<file path="src/rtl/rx_frame_receiver.sv">
// -----------------------------------------------------------------------------
// rx_frame_receiver
//   Oversampling serial frame receiver for the NRZ stream coming out of the
//   Manchester decoder. It locks on an idle-high preamble, then receives
//   frames made of a start bit, N data bits, an optional parity bit and one or
//   two stop bits. Received words are offered on a valid/ready handshake.
//
// Ports
//   clk        in   1  single clock, posedge
//   rst_n      in   1  asynchronous active-low reset
//   din        in   1  serial NRZ input, idle high
//   rx_ready   in   1  consumer accepts data_out when high with rx_valid
//   data_out   out  N  received word, stable while rx_valid is high
//   rx_valid   out  1  word available, held until accepted
//   parity_err out  1  parity mismatch for data_out, qualified by rx_valid
//   frame_err  out  1  one-cycle pulse: a stop bit was sampled low
//   overrun    out  1  one-cycle pulse: word completed while rx_valid was high
//   locked     out  1  preamble seen, receiver armed
//   busy       out  1  receiving a frame (START/DATA/PARITY/STOP)
// -----------------------------------------------------------------------------
module rx_frame_receiver #(
    parameter int N             = 8,
    parameter int CLKS_PER_BIT  = 20,
    parameter int PREAMBLE_CLKS = 10,
    parameter int PARITY_EN     = 0,
    parameter int PARITY_ODD    = 0,
    parameter int STOP_BITS     = 1,
    parameter int LSB_FIRST     = 1
) (
    input  logic         clk,
    input  logic         rst_n,
    input  logic         din,
    input  logic         rx_ready,
    output logic [N-1:0] data_out,
    output logic         rx_valid,
    output logic         parity_err,
    output logic         frame_err,
    output logic         overrun,
    output logic         locked,
    output logic         busy
);

    localparam int BW = $clog2(CLKS_PER_BIT);
    localparam int IW = (N > 1) ? $clog2(N + 1) : 1;
    localparam int PW = (PREAMBLE_CLKS > 1) ? $clog2(PREAMBLE_CLKS + 1) : 1;

    localparam logic [BW-1:0] HALF_M1   = BW'(CLKS_PER_BIT / 2 - 1);
    localparam logic [BW-1:0] BIT_LAST  = BW'(CLKS_PER_BIT - 1);
    localparam logic [IW-1:0] IDX_LAST  = IW'(N - 1);
    localparam logic [PW-1:0] PRE_LAST  = PW'(PREAMBLE_CLKS - 1);
    localparam logic          STOP_LAST = 1'(STOP_BITS - 1);

    typedef enum logic [2:0] {
        S_HUNT   = 3'd0,
        S_ARMED  = 3'd1,
        S_START  = 3'd2,
        S_DATA   = 3'd3,
        S_PARITY = 3'd4,
        S_STOP   = 3'd5
    } state_t;

    state_t          state_q;
    logic            sync1_q;
    logic            ds_q;
    logic            ds_prev_q;
    logic [BW-1:0]   bit_cnt_q;
    logic [IW-1:0]   idx_q;
    logic [PW-1:0]   pre_cnt_q;
    logic            stop_cnt_q;
    logic [N-1:0]    shreg_q;
    logic            par_bad_q;
    logic [N-1:0]    data_q;
    logic            rx_valid_q;
    logic            parity_err_q;
    logic            frame_err_q;
    logic            overrun_q;
    logic            locked_q;
    logic            busy_q;

    // Insert one received bit into the shift register in the configured order.
    function automatic logic [N-1:0] shift_in(input logic [N-1:0] cur, input logic b);
        logic [N-1:0] r;
        if (LSB_FIRST != 0) begin
            r        = cur >> 1;
            r[N-1]   = b;
        end else begin
            r        = cur << 1;
            r[0]     = b;
        end
        return r;
    endfunction

    // High when data plus received parity bit disagree with the chosen parity sense.
    function automatic logic parity_bad(input logic [N-1:0] d, input logic p);
        return (^d) ^ p ^ 1'(PARITY_ODD);
    endfunction

    // Two-flop synchroniser for din plus a delayed copy for falling-edge detection.
    always_ff @(posedge clk or negedge rst_n) begin
        if (!rst_n) begin
            sync1_q   <= 1'b1;
            ds_q      <= 1'b1;
            ds_prev_q <= 1'b1;
        end else begin
            sync1_q   <= din;
            ds_q      <= sync1_q;
            ds_prev_q <= ds_q;
        end
    end

    // Receive FSM with counters, shift register and registered outputs.
    always_ff @(posedge clk or negedge rst_n) begin
        if (!rst_n) begin
            state_q      <= S_HUNT;
            bit_cnt_q    <= '0;
            idx_q        <= '0;
            pre_cnt_q    <= '0;
            stop_cnt_q   <= 1'b0;
            shreg_q      <= '0;
            par_bad_q    <= 1'b0;
            data_q       <= '0;
            rx_valid_q   <= 1'b0;
            parity_err_q <= 1'b0;
            frame_err_q  <= 1'b0;
            overrun_q    <= 1'b0;
            locked_q     <= 1'b0;
            busy_q       <= 1'b0;
        end else begin
            frame_err_q <= 1'b0;
            overrun_q   <= 1'b0;
            // Consumer handshake; a word completing on this edge overrides below.
            if (rx_valid_q && rx_ready) begin
                rx_valid_q <= 1'b0;
            end

            case (state_q)
                S_HUNT: begin
                    if (ds_q) begin
                        if (pre_cnt_q == PRE_LAST) begin
                            pre_cnt_q <= '0;
                            state_q   <= S_ARMED;
                            locked_q  <= 1'b1;
                        end else begin
                            pre_cnt_q <= pre_cnt_q + 1'b1;
                        end
                    end else begin
                        pre_cnt_q <= '0;
                    end
                end

                S_ARMED: begin
                    if (ds_prev_q && !ds_q) begin
                        state_q   <= S_START;
                        bit_cnt_q <= '0;
                        busy_q    <= 1'b1;
                    end
                end

                // Half-bit wait puts this and every later sample mid-bit.
                S_START: begin
                    if (bit_cnt_q == HALF_M1) begin
                        bit_cnt_q <= '0;
                        if (ds_q) begin
                            state_q <= S_ARMED;
                            busy_q  <= 1'b0;
                        end else begin
                            state_q   <= S_DATA;
                            idx_q     <= '0;
                            par_bad_q <= 1'b0;
                        end
                    end else begin
                        bit_cnt_q <= bit_cnt_q + 1'b1;
                    end
                end

                S_DATA: begin
                    if (bit_cnt_q == BIT_LAST) begin
                        bit_cnt_q <= '0;
                        shreg_q   <= shift_in(shreg_q, ds_q);
                        if (idx_q == IDX_LAST) begin
                            idx_q      <= '0;
                            stop_cnt_q <= 1'b0;
                            state_q    <= (PARITY_EN != 0) ? S_PARITY : S_STOP;
                        end else begin
                            idx_q <= idx_q + 1'b1;
                        end
                    end else begin
                        bit_cnt_q <= bit_cnt_q + 1'b1;
                    end
                end

                S_PARITY: begin
                    if (bit_cnt_q == BIT_LAST) begin
                        bit_cnt_q <= '0;
                        par_bad_q <= parity_bad(shreg_q, ds_q);
                        state_q   <= S_STOP;
                    end else begin
                        bit_cnt_q <= bit_cnt_q + 1'b1;
                    end
                end

                S_STOP: begin
                    if (bit_cnt_q == BIT_LAST) begin
                        bit_cnt_q <= '0;
                        if (!ds_q) begin
                            // Broken framing: drop the word and relock from scratch.
                            frame_err_q <= 1'b1;
                            locked_q    <= 1'b0;
                            busy_q      <= 1'b0;
                            pre_cnt_q   <= '0;
                            state_q     <= S_HUNT;
                        end else if (stop_cnt_q == STOP_LAST) begin
                            state_q <= S_ARMED;
                            busy_q  <= 1'b0;
                            // Uses the pre-edge rx_valid so accept-and-reload works.
                            if (!rx_valid_q || rx_ready) begin
                                data_q       <= shreg_q;
                                parity_err_q <= par_bad_q;
                                rx_valid_q   <= 1'b1;
                            end else begin
                                overrun_q <= 1'b1;
                            end
                        end else begin
                            stop_cnt_q <= stop_cnt_q + 1'b1;
                        end
                    end else begin
                        bit_cnt_q <= bit_cnt_q + 1'b1;
                    end
                end

                default: begin
                    state_q  <= S_HUNT;
                    locked_q <= 1'b0;
                    busy_q   <= 1'b0;
                end
            endcase
        end
    end

    assign data_out   = data_q;
    assign rx_valid   = rx_valid_q;
    assign parity_err = parity_err_q;
    assign frame_err  = frame_err_q;
    assign overrun    = overrun_q;
    assign locked     = locked_q;
    assign busy       = busy_q;

endmodule

</file>
<file path="config.mk">
export PLATFORM = asap7
export DESIGN_NAME = rx_frame_receiver
export DESIGN_NICKNAME = d
export VERILOG_FILES = /design/src/rtl/rx_frame_receiver.sv
export SDC_FILE = /design/constraint.sdc
export NUM_CORES = 1
export LEC_CHECK = 0
export BUFFER_PORTS_ARGS = -buffer_cell BUFx2_ASAP7_75t_R
export CORE_MARGIN = 0.75
export CORE_UTILIZATION = 40
export CORNER = BC
export CTS_BUF_LIST = BUFx2_ASAP7_75t_R
export CTS_CLUSTER_DIAMETER = 8
export CTS_CLUSTER_SIZE = 20
export DETAILED_ROUTE_END_ITERATION = 7
export PLACE_DENSITY = 0.56
export SLEW_MARGIN = 0
export SYNTH_ARGS = -nofsm -noshare
export SYNTH_HDL_FRONTEND = slang
export SYNTH_SLANG_ARGS = --single-unit
</file>
<file path="constraint.sdc">
# times in ps, capacitances in fF
create_clock -name clk -period 650 [get_ports clk]
set_clock_uncertainty 10 [all_clocks]
set_input_delay 65 -clock clk [delete_from_list [all_inputs] [get_ports clk]]
set_output_delay 65 -clock clk [all_outputs]
set_load 0.5 [all_outputs]
</file>
==> flow_summary.ini <==
[routing]
drc_errors = 0
ant_nets = 0
viasPerCell = 5.95
drt_pre_antenna_iters = 4
drt_wl_total_um = 542
drt_iter0_drc = 38
drt-wirelength-per-cell_um = 1.51
route.vias.total = 2130

[outcome]
status = finished, final reports clean

[floorplanning]
fp.dieW_um = 10.6
start_util = 0.412
num_rows = 33
dieArea_um2 = 113
ios = 18
die_y_um = 10.6
core_region_area_um2 = 80.8

[grt]
grt_overflow = 0
grt_usage = 0.0630
grt_max_degree = 43
grt_pass1_vias = 1951
grt_pass1_wl_um = 904

[power]
seqPwrFrac = 0.395
p_sw_uw = 161
p_leak_uw = 0.0183
swShare = 0.401
p_int_uw = 241
power_frac_comb = 0.485
clkPwrFrac = 0.120
ir_drop_mv = 1.86
power_density_mw_per_mm2 = 10500

[worst_setup_path]
cp_max_fo = 13
worstPathArrival_ps = 303
endpoint_kind = flop
critPathLaunchType = flop
critPathKind = flop to flop
crit_required_ps = 666

[placed_design]
hpwlAfterDp_um = 389
place_area_um2 = 37.7
io_buffers = 17
gp_congestion = 0.526
place_ws_ps = 373

[synth]
synth-compound-area-share = 0.166
seq_area_frac_synth = 0.478
synthAdderAreaFrac = 0
synth_comb_area_leader = simple AND/OR/NAND/NOR gates
synthCells = 232
synthXorXnorAreaFrac = 0.0481
synth_seq_cells = 42
synth.avg_cell_area_um2 = 0.144
synth_simple_gate_area_frac = 0.246
synth_cell_type_count = 31
yosysWarnings = 1
synth_area_um2 = 33.3

[layout]
fillCellCount = 485
final_cell_mix = DFFASRHQNx1, TIEHIx1, INVx1
fin_area_um2 = 38.3
layout-drive-gt1-share = 0.277
final_nets = 295
antenna_cells = 0
area_growth_pct = 15.1

[sta]
setup_viol = 0
rsz0062_at_grt = no
fin_crit_ps = 287
max_freq_mhz = 3490
layout_setup_ws_ps = 363
tns_ps = 0
timing.hold.ws_ps = 9.87
finalCritPeriodShare = 0.441
slew_violations = 0
slew_headroom = 0.537
worst_pin_slew_ps = 148
hold_viol = 0

[clock_tree]
cts_tree = built
cts.sinks = 42
cts_made_buffers = 5
clk_path_buf_depth = 2
cts_max_level = 2
postCtsSetupRepairBufs = 0
clock-root-buffer = BUFx2
cts.clk_slew.worst_paths_ps = 30
hold_buffers = 0
cts_resized = 0
clk_latency_ps = 41

[hold_path]
hold_path.class = input port to flop

[flow_run]
timing.max_cap.violations = 0
power by group through the flow:
| stage | clock [uW] | sequential (uW) | combinational, uW |
|---|---|---|---|
| final | 48.0 | 159 | 195 |
| after global routing | 52.1 | 162 | 205 |
| after CTS | 49.4 | 159 | 196 |
| after detailed placement | 0 | 161 | 195 |
| after floorplan | 0 | 147 | 187 |
| after global placement | 0 | 161 | 194 |
sequential cells by signal, summed over array words and instances (netlist names), 3 cells and up:
register,cells
shreg_q,8
bit_cnt_q,5
pre_cnt_q,4
data_out,8
state_q,3
idx_q,4
cells in the mapped netlist, drive strengths merged:
library cell | n | area share
OR4 | 3 | 0.0092
XNOR2 | 8 | 0.039
OAI21 | 8 | 0.028
AOI21 | 8 | 0.028
OR5 | 5 | 0.018
NAND2 | 18 | 0.047
AO21 | 13 | 0.034
AND3 | 8 | 0.021
AO32 | 1 | 0.0035
NAND3 | 1 | 0.0048
AND2 | 13 | 0.034
OA21 | 20 | 0.061
BUF | 6 | 0.016
INV | 33 | 0.045
AOI22 | 1 | 0.0044
OR3 | 13 | 0.037
XOR2 | 2 | 0.0096
DFFASRHQN | 42 | 0.48
OA211 | 2 | 0.0070
AND4 | 5 | 0.015
NOR2 | 13 | 0.036
AND5 | 2 | 0.0070
OR2 | 6 | 0.017
TIEHI | 1 | 0.0013
routing by layer:
metal | routed length, um | track usage
M2 | 236 | 0.149
M3 | 267 | 0.126
M4 | 30 | 0.0178
M5 | 8 | 0.0140
M6 | 0 | 0
M7 | 0 | 0
metrics by stage:
| step | cells | util | total power [uW] |
|---|---|---|---|
| 5_1_grt | 358 | 0.474 | 419 |
| 3_3_place_gp | 350 | 0.467 | 356 |
| 3_5_place_dp | 350 | 0.467 | 357 |
| 4_1_cts | 358 | 0.474 | 404 |
| 2_1_floorplan | 273 | - | 333 |
| 6_report | 358 | 0.474 | 402 |
final cells by class:
type                            count  area (um^2)  share of cell area
Multi-Input combinational cell    150         15.3               0.400
Clock inverter                      1       0.0729             0.00190
Inverter                           33         1.49              0.0388
Tie cell                           42         1.84              0.0479
Sequential cell                    42         15.9               0.415
Timing Repair Buffer               17         1.24              0.0323
Tap cell                           66         1.92              0.0502
Clock buffer                        7        0.510              0.0133
worst paths after layout:
| kind | startpoint | end | slack, ps | depth (start not counted) |
|---|---|---|---|---|
| max | state_q[2] | idx_q[2] | 363 | 6 |
| min in group asynchronous | rst_n | state_q[0] | 34 | 1 |
| max in group asynchronous | rst_n | ds_prev_q | 533 | 1 |
| min reg2reg | sync1_q | ds_q | 22 | 1 |
| max reg2reg | state_q[2] | idx_q[2] | 363 | 6 |
| min | din | sync1_q | 10 | 1 |
cells by family (layout without fill, tap and decap cells):
group,Yosys count,in the layout
xor gates and xnor gates,10,10
and+or+nand+nor,87,87
DFF,42,42
AOI/OAI and AO/OA,53,53
buffers and inverters,39,58
other,1,42
worst max-delay path, stage by stage (launching register included):
cell	delay, ps
DFFASRHQNx1	74
INVx1	35
OR3x1	45
OR2x4	41
AND2x2	22
OR5x1	36
OAI21x1	7
Note: power is estimated with default switching activity, not from simulation.
